**src/rtl/reg_write_arbiter.sv**
```systemverilog
// -----------------------------------------------------------------------------
// reg_write_arbiter
//   Arbitrates two register-file write requesters (A and B) with round-robin
//   fairness, and runs a clear sweep that zeroes every register one per cycle.
//   The register-file write port (rf_write / rf_inaddress / rf_in) is
//   registered, so an accepted write appears one cycle after its transfer.
//
// Ports
//   clk, reset            : clock, synchronous active-high reset
//   a_valid/a_addr/a_data : requester A write request
//   a_ready               : A accepted this cycle (combinational)
//   b_valid/b_addr/b_data : requester B write request
//   b_ready               : B accepted this cycle (combinational)
//   clr_req               : request to zero all registers
//   clr_busy              : clear sweep in progress
//   rf_write              : register-file write enable (registered)
//   rf_inaddress          : register-file write address (registered)
//   rf_in                 : register-file write data (registered)
// -----------------------------------------------------------------------------
module reg_write_arbiter #(
    parameter int unsigned DATA_W   = 8,
    parameter int unsigned ADDR_W   = 3,
    parameter int unsigned NUM_REGS = 8
) (
    input  logic              clk,
    input  logic              reset,

    input  logic              a_valid,
    input  logic [ADDR_W-1:0] a_addr,
    input  logic [DATA_W-1:0] a_data,
    output logic              a_ready,

    input  logic              b_valid,
    input  logic [ADDR_W-1:0] b_addr,
    input  logic [DATA_W-1:0] b_data,
    output logic              b_ready,

    input  logic              clr_req,
    output logic              clr_busy,

    output logic              rf_write,
    output logic [ADDR_W-1:0] rf_inaddress,
    output logic [DATA_W-1:0] rf_in
);

    typedef enum logic [0:0] {
        IDLE  = 1'b0,
        CLEAR = 1'b1
    } state_t;

    localparam logic [ADDR_W-1:0] CNT_LAST = ADDR_W'(NUM_REGS - 1);

    state_t            state_q, state_d;
    logic [ADDR_W-1:0] cnt_q, cnt_d;
    // 1 when B received the most recent grant; reset to 1 so A wins first
    logic              last_b_q, last_b_d;

    logic              wr_d;
    logic [ADDR_W-1:0] waddr_d;
    logic [DATA_W-1:0] wdata_d;
    logic              grant_a;
    logic              grant_b;

    // Next-state, grant and write-port selection
    always_comb begin
        state_d  = state_q;
        cnt_d    = cnt_q;
        last_b_d = last_b_q;
        wr_d     = 1'b0;
        waddr_d  = rf_inaddress;
        wdata_d  = rf_in;
        grant_a  = 1'b0;
        grant_b  = 1'b0;

        case (state_q)
            IDLE: begin
                if (!reset) begin
                    if (clr_req) begin
                        // Clear wins over pending writes; they wait for IDLE
                        state_d = CLEAR;
                        cnt_d   = '0;
                    end else begin
                        grant_a = a_valid && (!b_valid || last_b_q);
                        grant_b = b_valid && (!a_valid || !last_b_q);
                    end
                end

                if (grant_a) begin
                    wr_d     = 1'b1;
                    waddr_d  = a_addr;
                    wdata_d  = a_data;
                    last_b_d = 1'b0;
                end else if (grant_b) begin
                    wr_d     = 1'b1;
                    waddr_d  = b_addr;
                    wdata_d  = b_data;
                    last_b_d = 1'b1;
                end
            end

            CLEAR: begin
                wr_d    = 1'b1;
                waddr_d = cnt_q;
                wdata_d = '0;
                if (cnt_q == CNT_LAST) begin
                    state_d = IDLE;
                    cnt_d   = '0;
                end else begin
                    cnt_d = cnt_q + ADDR_W'(1);
                end
            end

            default: begin
                state_d = IDLE;
                cnt_d   = '0;
            end
        endcase
    end

    // State and registered write port
    always_ff @(posedge clk) begin
        if (reset) begin
            state_q      <= IDLE;
            cnt_q        <= '0;
            last_b_q     <= 1'b1;
            rf_write     <= 1'b0;
            rf_inaddress <= '0;
            rf_in        <= '0;
        end else begin
            state_q      <= state_d;
            cnt_q        <= cnt_d;
            last_b_q     <= last_b_d;
            rf_write     <= wr_d;
            rf_inaddress <= waddr_d;
            rf_in        <= wdata_d;
        end
    end

    assign a_ready  = grant_a;
    assign b_ready  = grant_b;
    assign clr_busy = (state_q == CLEAR);

endmodule

```
**config.mk**
```make
export PLATFORM = asap7
export DESIGN_NAME = reg_write_arbiter
export DESIGN_NICKNAME = d
export VERILOG_FILES = /design/src/rtl/reg_write_arbiter.sv
export SDC_FILE = /design/constraint.sdc
export NUM_CORES = 1
export LEC_CHECK = 0
export ABC_AREA = 1
export CORE_ASPECT_RATIO = 2
export CORE_MARGIN = 1
export CORE_UTILIZATION = 45
export CORNER = BC
export CTS_BUF_LIST = BUFx8_ASAP7_75t_R
export CTS_CLUSTER_DIAMETER = 20
export DETAILED_ROUTE_END_ITERATION = 7
export DONT_BUFFER_PORTS = 1
export GPL_ROUTABILITY_DRIVEN = 0
export HOLD_SLACK_MARGIN = 12.0
export REMOVE_ABC_BUFFERS = 1
export SYNTH_ARGS = -nofsm -noshare
export SYNTH_HDL_FRONTEND = slang
export SYNTH_SLANG_ARGS = --single-unit
```
**constraint.sdc**
```tcl
# times in ps, capacitances in fF
create_clock -name clk -period 410 [get_ports clk]
set_clock_uncertainty 10 [all_clocks]
set_input_delay 20.5 -clock clk [delete_from_list [all_inputs] [get_ports clk]]
set_output_delay 20.5 -clock clk [all_outputs]
set_load 2 [all_outputs]
```
==> metrics.md, run 1 <==
| Metric | Value |
|---|---|
| Final setup violation count | 0 |
| Post-cts resize count | 0 |
| Estimated wirelength of the detail-placed design | 296 um |
| Clock slew at the register clock pins of the worst setup and hold paths | roughly 12 ps |
| Register bit count reported by yosys | 17 |
| # Max-Cap Violations | 0 |
| Wire length of the first global-routing pass | 634 um |
| Average detailed-routed wire length per instance | around 1.5 um |
| Antenna-violating nets left | 0 |
| Class of the most critical setup path | reg -> reg |
| Worst slew margin relative to its limit | roughly 70% |
| Final total power | between 150 and 200 uW |
| Final Hold Violating Endpoints | 0 |
| Cell Pwr Density | roughly 7400 nW/um^2 |
| Clock sink count | 17 |
| Cell Area, Synth | between 15 and 20 um^2 |
| First-iteration detailed-routing DRC count | 13 |
| Final sum of negative setup slack | 0 ps |
| Area contributors post-synth | DFFHQNx1_ASAP7_75t_R, OAI21x1_ASAP7_75t_R, NAND3x1_ASAP7_75t_R |
| Static leakage | 0.0134 uW |
| Min Clock Period, post-route | between 200 and 250 ps |
| Critical path capture point type | flip-flop |
| DR WL M4 | slightly above 30 um |
| Synthesized instance count | ~160 |
| Worst min-delay path category | in -> reg |
| Remaining design rule violation count | 0 |
| Global routing usage on M4 | under 10% |
| Cell type contributing the most total cell area after synthesis | DFFHQNx1_ASAP7_75t_R |
| Antenna cell count | 0 |
| Total number of vias | about 1,400 |
| Signed area change from the synthesized netlist to the final layout | 26.1% |
| Post-route fraction of the period consumed by the critical path | 56.7% |
| Number of levels the H-tree was split into | 1 |
| M3 capacity usage during global routing | 16.3% |
| Area fraction of the dominant cell type after synthesis | between 20% and 30% |
| Detailed-routing iteration count for the pre-antenna-repair pass | 2 |
| Area of the core | between 30 and 40 um^2 |
| Sum of M3 wire segment lengths after detailed routing | 213 um |
| Io pins | 42 |
| Detail-routed via count per cell | about 5.3 |
| Floorplan row count | 33 |
| Total wire length | between 300 and 400 um |
| Buffer levels on the longest clock path | 2 |
| Setup repair after global routing missed its margin | false |
| Post-synthesis average cell area | roughly 0.12 um^2 |
| Critical path fanouts, max | 9 |
| GR peak layer | M3 |
| Y dimension of the die | 11.1 um |
| Initial Util | a little under half |
| M2 Track Usage GR | about an eighth |
| Number of buffers inserted during clock tree synthesis | 3 |
| Cell variety after synth | 21 |
| Actual transition at the worst max-transition pin | 96.8 ps |
| Vias in the first global route | between 1,000 and 1,500 |
| Sequential fraction of the synthesis area | approximately a quarter |
| GRT Resource Usage Total | slightly below 7% |
| Pin count of the biggest net entering global routing | 14 |
| Outcome | completed |
| Number of warnings reported in the yosys synthesis log | 1 |
| Clk root buf | BUFx8_ASAP7_75t_R |
| Fmax | around 4300 MHz |
| Grt total ovfl | 0 |
| Worst setup slack for register-to-register paths | 178 ps |
| Die extent in x | 6.54 um |
| Fraction of final layout cells with drive strength greater than 1 | around two fifths |
| Clock tree from TritonCTS | done |
| IR drop worst, VDD | 2260 uV |
| Worst Path Required | about 430 ps |
| Nature of the critical path startpoint | flip-flop |
| Number of nets in the layout | between 200 and 250 |
| Port Buffers | 0 |
| Routed M2 length | between 100 and 150 um |
| Endpoint arrival time on the critical path | around 250 ps |
| Clk Latency, worst-skew pair | between 30 and 40 ps |
| Die Outline Area | 72.6 um^2 |
| Max-slew violation count | 0 |
-- power breakdown --
part	switching (uW)	internal (uW)
combinational	28.2	19.8
clock	22.1	33.7
sequential	2.36	67.2
-- final timing paths --
path                            depth (start not counted)     start              end
worst min register to register                          1  last_b_q         last_b_q
worst max-delay path                                    9  clr_busy         rf_in[3]
worst min-delay path                                    5   b_valid  rf_inaddress[0]
worst max register to register                          9  clr_busy         rf_in[3]
-- logic make-up (layout without fill, tap and decap cells) --
kind of cell | Yosys count | count (layout) | share of synthesized area [%]
AOI/OAI and AO/OA | 50 | 50 | 30.4
buffers and inverters | 44 | 87 | 15.2
DFF | 17 | 17 | 26.7
and+or+nand+nor | 44 | 44 | 27.7
-- cell usage in the layout, fill, tap and decap left out, drive strengths merged --
cell / n
OA21: 12
NOR2: 21
OR2: 1
NAND3: 11
AND2: 3
BUF: 51
DFFHQN: 17
INV: 36
NAND2: 8
OA211: 2
OAI21: 23
AOI21: 13
-- registers in the layout, summed over array words and instances, names as in the netlist --
register      cells
rf_in             8
cnt_q             3
rf_inaddress      3
clr_busy          1
last_b_q          1
rf_write          1
-- Yosys cell counts, drive strengths merged --
cell type / instances
DFFHQN: 17
OR2: 1
AND2: 3
INV: 35
AOI21: 13
BUF: 9
OAI21: 23
NOR2: 21
OA211: 2
NAND2: 8
OA21: 12
NAND3: 11
-- critical path, cell delays in order, from the launching register on --
cell and delay (ps):
DFFHQNx1_ASAP7_75t_R 57, INVx4_ASAP7_75t_R 20, NOR2x2_ASAP7_75t_R 13, BUFx2_ASAP7_75t_R 16, INVx2_ASAP7_75t_R 7, AOI21x1_ASAP7_75t_R 40, OAI21x1_ASAP7_75t_R 15, BUFx2_ASAP7_75t_R 18
AOI21x1_ASAP7_75t_R 8, BUFx2_ASAP7_75t_R 15
-- per-layer routing --
metal / vias up / part of all wire, %
M1: 569 / -
M2: 747 / 31
M3: 65 / 55
M4: 24 / 8.0
M5: 0 / 6.2
M6: 0 / 0
M7: - / 0
-- repair_timing --
item,in CTS,in global routing
setup buffers,0,0
hold buffers,48,0
endpoints found under the hold margin,17,0
-- final cells by class --
class                      count  area (um^2)
clock buffer                   3        0.525
clock inverter                 1       0.0437
fill                         247         16.5
tap                           66         1.92
sequential                    17         4.96
timing repair buffer          48         3.50
inverter                      35         1.69
multi-input combinational     94         10.8
-- per-stage QoR --
step | cells | setup WS (ps) | hold slack, ps | util (%) | instance area, um^2
2_1_floorplan | 146 | 220 | 5.23 | - | 17.5
3_3_place_gp | 212 | 204 | 6.67 | 48.5 | 19.4
3_5_place_dp | 212 | 204 | 6.85 | 48.5 | 19.4
4_1_cts | 264 | 179 | 14.3 | 58.7 | 23.4
5_1_grt | 264 | 169 | 14.7 | 58.7 | 23.4
6_report | 264 | 178 | 14.0 | 58.7 | 23.4
Power figures use the tool's default switching activity.
==> inputs of run 2 (changes only) <==
clock period = 188 ps   (was 410 ps; I/O delays follow)
==> metrics.md, run 2 (synthesized netlist as in run 1, its figures left out) <==
| Metric | Value |
|---|---|
| Remaining design rule violation count | 0 |
| Final design instance area without fill | around 26 um^2 |
| Detail-routed via count per cell | roughly 5.1 |
| Pre-CTS setup slack | roughly 15 ps |
| Static leakage | between 0.015 and 0.02 uW |
| Worst min-delay path category | in -> reg |
| Outcome | completed |
| Worst slew margin relative to its limit | 84.1% |
| Grt total ovfl | 0 |
| Clk Latency, worst-skew pair | between 30 and 40 ps |
| Cell Pwr Density | ~15,000 nW/um^2 |
| Critical path capture point type | flip-flop |
| Actual transition at the worst max-transition pin | between 50 and 60 ps |
| Die Outline Area | 72.6 um^2 |
| Clock tree from TritonCTS | done |
| Share of the core filled with cells in the final layout | 65.5% |
| Worst Path Required | ~200 ps |
| FF-to-FF Start | clr_busy |
| Fmax | around 5500 MHz |
| Routed M2 length | around 130 um |
| Final Hold Violating Endpoints | 0 |
| Most common cell after layout, fill and taps aside | BUFx2_ASAP7_75t_R |
| Antenna cell count | 0 |
| Number of buffers inserted during clock tree synthesis | 3 |
| Number of levels the H-tree was split into | 1 |
| Number of nets in the layout | between 200 and 300 |
| Clock slew at the register clock pins of the worst setup and hold paths | about 11 ps |
| Setup repair after global routing missed its margin | false |
| Detailed-routing iteration count for the pre-antenna-repair pass | 3 |
| # Max-Cap Violations | 0 |
| Largest register FFs | 8 |
| Minimum hold slack | approximately 12 ps |
| Critical path fanouts, max | 9 |
| Port Buffers | 0 |
| Wire length of the first global-routing pass | approximately 760 um |
| Clock sink count | 17 |
| Min Clock Period, post-route | around 180 ps |
| Most frequent cells in the layout | BUFx2_ASAP7_75t_R, INVx1_ASAP7_75t_R, OAI21x1_ASAP7_75t_R |
| Top Registers | rf_in x8, cnt_q x3, rf_inaddress x3 |
| Floorplan row count | 33 |
| Nature of the critical path startpoint | flip-flop |
| Final sum of negative setup slack | 0 ps |
| Area of the core | roughly 40 um^2 |
| Vias in the first global route | around 1,700 |
| CP startpoint | clr_busy |
| Class of the most critical setup path | reg -> reg |
| Endpoint arrival time on the critical path | slightly below 200 ps |
| GRT Resource Usage Total | 8.31% |
| Post-place instance area | around 20 um^2 |
| Io pins | 42 |
| Average detailed-routed wire length per instance | around 1.5 um |
| Post-route worst setup slack | roughly 5.6 ps |
| Launch instance of the worst min-delay path | b_valid |
| Total wire length | between 400 and 500 um |
| Antenna-violating nets left | 0 |
| Die extent in x | around 6.5 um |
| Largest register by flop count | rf_in |
| Post-route fraction of the period consumed by the critical path | a little over nine tenths |
| Fraction of final layout cells with drive strength greater than 1 | about half |
| IR drop worst, VDD | 6210 uV |
| Total number of vias | 1,524 |
| Signed area change from the synthesized netlist to the final layout | 40.8% |
| First-iteration detailed-routing DRC count | 32 |
| Initial Util | between 40% and 50% |
| Estimated wirelength of the detail-placed design | just over 300 um |
| DR WL M4 | ~31 um |
| Clk root buf | BUFx8_ASAP7_75t_R |
| Buffer levels on the longest clock path | 2 |
| Pin count of the biggest net entering global routing | 14 |
| Sum of M3 wire segment lengths after detailed routing | roughly 270 um |
| Max-slew violation count | 0 |
| Fill cell count | 208 |
| Final setup violation count | 0 |
| Y dimension of the die | between 10 and 15 um |
[run 2: cell count changes in the layout (fill, tap and decap cells not counted)]
cell,previous run,this run
BUFx2_ASAP7_75t_R,48,76
BUFx3_ASAP7_75t_R,0,6
BUFx6f_ASAP7_75t_R,0,1
INVx1_ASAP7_75t_R,30,29
INVx2_ASAP7_75t_R,3,4
[run 2: final timing paths]
| path | end | slack [ps] | depth (start not counted) |
|---|---|---|---|
| min | last_b_q | 12 | 6 |
| min reg2reg | last_b_q | 40 | 1 |
| max | rf_in[3] | 6 | 8 |
| max reg2reg | rf_in[3] | 6 | 8 |
[run 2: power by group]
group / total, uW / internal [uW] / switching [uW]
logic: 127 / 56.8 / 69.7
clock network: 125 / 74.1 / 51.3
registers: 151 / 146 / 4.37
total: 403 / 277 / 125
[run 2: timing repair]
item,4_1_cts,5_1_grt
hold buffers,76,0
setup buffers,0,1
endpoints found under the hold margin,17,0
resized for setup,0,0
setup endpoints to repair,0,9
[run 2: critical path: stages (launching register included)]
cell and delay [ps]:
DFFHQNx1_ASAP7_75t_R 46, INVx4_ASAP7_75t_R 16, NOR2x2_ASAP7_75t_R 11, BUFx2_ASAP7_75t_R 17, INVx2_ASAP7_75t_R 8, AOI21x1_ASAP7_75t_R 10, BUFx3_ASAP7_75t_R 24, OAI21x1_ASAP7_75t_R 15
AOI21x1_ASAP7_75t_R 10
[run 2: routing by layer]
layer | track usage, % | part of all wire, % | vias to the layer above
M1 | - | - | 639
M2 | 12.9 | 29 | 782
M3 | 21.0 | 59 | 79
M4 | 2.23 | 6.8 | 24
M5 | 2.97 | 4.8 | 0
M6 | 0 | 0 | 0
M7 | 0 | 0 | -
[run 2: through the flow]
| stage | power (uW) | instances |
|---|---|---|
| 5_1_grt | 413 | 299 |
| 4_1_cts | 401 | 298 |
| 3_3_place_gp | 239 | 218 |
| 2_1_floorplan | 228 | 146 |
| 6_report | 403 | 299 |
| 3_5_place_dp | 240 | 218 |
[run 2: layout make-up]
| type | instances | area [um^2] | share of cell area (%) |
|---|---|---|---|
| clock buffer | 3 | 0.525 | 2.01 |
| timing repair buffer | 83 | 6.21 | 23.7 |
| multi-input combinational | 94 | 10.8 | 41.3 |
| inverter | 35 | 1.69 | 6.46 |
| sequential | 17 | 4.96 | 18.9 |
| tap | 66 | 1.92 | 7.35 |
| clock inverter | 1 | 0.0583 | 0.223 |
==> inputs of run 3 (changes only) <==
PLACE_DENSITY = 0.62   (was unset)
==> metrics.md, run 3 (synthesized netlist as in run 1, its figures left out) <==
| Metric | Value |
|---|---|
| Outcome | completed |
| Number of cells on the worst reg-to-reg path | 10 |
| Clk root buf | BUFx8_ASAP7_75t_R |
| Number of nets in the layout | around 260 |
| Signed area change from the synthesized netlist to the final layout | 40.8% |
| Class of the most critical setup path | reg -> reg |
| First-iteration detailed-routing DRC count | 24 |
| Min Clock Period, post-route | 180 ps |
| Actual transition at the worst max-transition pin | 61.2 ps |
| Worst min-delay path category | in -> reg |
| Total wire length | about 420 um |
| Vias in the first global route | around 1,600 |
| Initial Util | 46.6% |
| Die Outline Area | 72.6 um^2 |
| Estimated wirelength of the detail-placed design | between 200 and 300 um |
| Die extent in x | about 6.5 um |
| Remaining design rule violation count | 0 |
| Critical path capture point type | flip-flop |
| Worst min-delay path endpoint | rf_inaddress[0] |
| DR WL M4 | 29 um |
| Pin count of the biggest net entering global routing | 14 |
| Y dimension of the die | approximately 11 um |
| Worst Path Required | around 210 ps |
| Largest register FFs | 8 |
| Area of the core | 39.9 um^2 |
| Most frequent cells in the layout | BUFx2_ASAP7_75t_R, INVx1_ASAP7_75t_R, OAI21x1_ASAP7_75t_R |
| Endpoint arrival time on the critical path | between 200 and 250 ps |
| GRT Resource Usage Total | approximately 7.5% |
| Worst setup slack for register-to-register paths | approximately 8.3 ps |
| Terminus of the critical flop-to-flop path | last_b_q |
| CP startpoint | clr_busy |
| Minimum hold slack | around 14 ps |
| Antenna cell count | 0 |
| Cell Pwr Density | 15,400 nW/um^2 |
| Detailed-routing iteration count for the pre-antenna-repair pass | 2 |
| Worst slew margin relative to its limit | 80.9% |
| Io pins | 42 |
| Average detailed-routed wire length per instance | ~1.4 um |
| Largest register by flop count | rf_in |
| Clk Latency, worst-skew pair | roughly 34 ps |
| # Max-Cap Violations | 0 |
| Floorplan row count | 33 |
| Top layer in use | M5 |
| FF-to-FF Start | clr_busy |
| Grt total ovfl | 0 |
| Static leakage | ~0.015 uW |
| Top Registers | rf_in x8, cnt_q x3, rf_inaddress x3 |
| Wire length of the first global-routing pass | 680 um |
| Launch instance of the worst min-delay path | reset |
| Post-route fraction of the period consumed by the critical path | 95.6% |
| Setup repair after global routing missed its margin | false |
| Detail-routed via count per cell | 5.14 |
| Most common cell after layout, fill and taps aside | BUFx2_ASAP7_75t_R |
| Clock slew at the register clock pins of the worst setup and hold paths | ~11 ps |
| Nature of the critical path startpoint | flip-flop |
| Final setup violation count | 0 |
| Fraction of final layout cells with drive strength greater than 1 | 51.1% |
| Fill cell count | approximately 210 |
| Number of buffers inserted during clock tree synthesis | 3 |
| Clock sink count | 17 |
| Port Buffers | 0 |
| IR drop worst, VDD | 5390 uV |
| Max-slew violation count | 0 |
| Antenna-violating nets left | 0 |
| Final Hold Violating Endpoints | 0 |
| Total number of vias | 1,537 |
| Worst Hold Depth | 5 |
| Number of levels the H-tree was split into | 1 |
| Fmax | between 5000 and 6000 MHz |
| Routed M2 length | about 120 um |
| Final total power | approximately 400 uW |
| Critical path fanouts, max | 3 |
| Sum of M3 wire segment lengths after detailed routing | 249 um |
| Buffer levels on the longest clock path | 2 |
| Clock tree from TritonCTS | done |
==> run 3: changes by cell type in the layout (fill, tap and decap cells not counted) <==
cell,delta
BUFx2_ASAP7_75t_R,+1
DFFHQNx2_ASAP7_75t_R,+1
DFFHQNx1_ASAP7_75t_R,-1
BUFx3_ASAP7_75t_R,-1
==> run 3: final cells by class <==
| type | count | area, um^2 | area share, % |
|---|---|---|---|
| tap | 66 | 1.92 | 7.35 |
| multi-input combinational | 94 | 10.8 | 41.3 |
| sequential | 17 | 4.97 | 19.0 |
| inverter | 35 | 1.69 | 6.46 |
| clock buffer | 3 | 0.525 | 2.01 |
| clock inverter | 1 | 0.0583 | 0.223 |
| timing repair buffer | 83 | 6.20 | 23.7 |
==> run 3: where the power goes <==
group          total (uW)  internal (uW)  leakage, uW  switching, uW
logic                 125           56.7       0.0118           68.6
clock network         126           74.1     0.000489           51.7
registers             151            147      0.00276           4.42
total                 402            277       0.0150            125
==> run 3: timing repair <==
| action | 4_1_cts | 5_1_grt |
|---|---|---|
| setup buffers | 0 | 0 |
| endpoints found under the setup margin | 0 | 9 |
| endpoints found under the hold margin | 17 | 0 |
| resized for setup | 0 | 1 |
| hold buffers | 77 | 0 |
==> run 3: how the worst max path moves through the flow <==
| stage | end |
|---|---|
| 2_1_floorplan | rf_inaddress[1] |
| 4_1_cts | rf_in[0] |
| 6_report | last_b_q |
| 5_1_grt | last_b_q |
| 3_3_place_gp | rf_inaddress[0] |
| 3_5_place_dp | rf_inaddress[1] |
==> run 3: worst max-delay path, stage by stage (launching register included) <==
cell and delay [ps]:
DFFHQNx1_ASAP7_75t_R 45, INVx4_ASAP7_75t_R 11, NOR2x2_ASAP7_75t_R 9, BUFx2_ASAP7_75t_R 17, INVx2_ASAP7_75t_R 9, NOR2x1_ASAP7_75t_R 15
BUFx2_ASAP7_75t_R 18, NOR2x1_ASAP7_75t_R 6, BUFx2_ASAP7_75t_R 14, OAI21x1_ASAP7_75t_R 7, BUFx2_ASAP7_75t_R 14
==> run 3: layer usage <==
layer | global-route usage (%) | vias up
M1 | - | 639
M2 | 11.9 | 805
M3 | 18.3 | 68
M4 | 2.35 | 25
M5 | 3.03 | 0
M6 | 0 | 0
M7 | 0 | -
==> run 3: per-stage QoR <==
step,instances,area (um^2),TNS [ps],util (%),worst slack (ps)
final,299,26.2,0,65.5,8.26
after global routing,299,26.2,0,65.5,2.62
after CTS,299,26.2,0,65.5,5.86
after detailed placement,218,20.0,0,50.0,13.5
after global placement,218,20.0,0,50.0,16.1
after floorplan,146,17.5,-4.58,-,-1.60
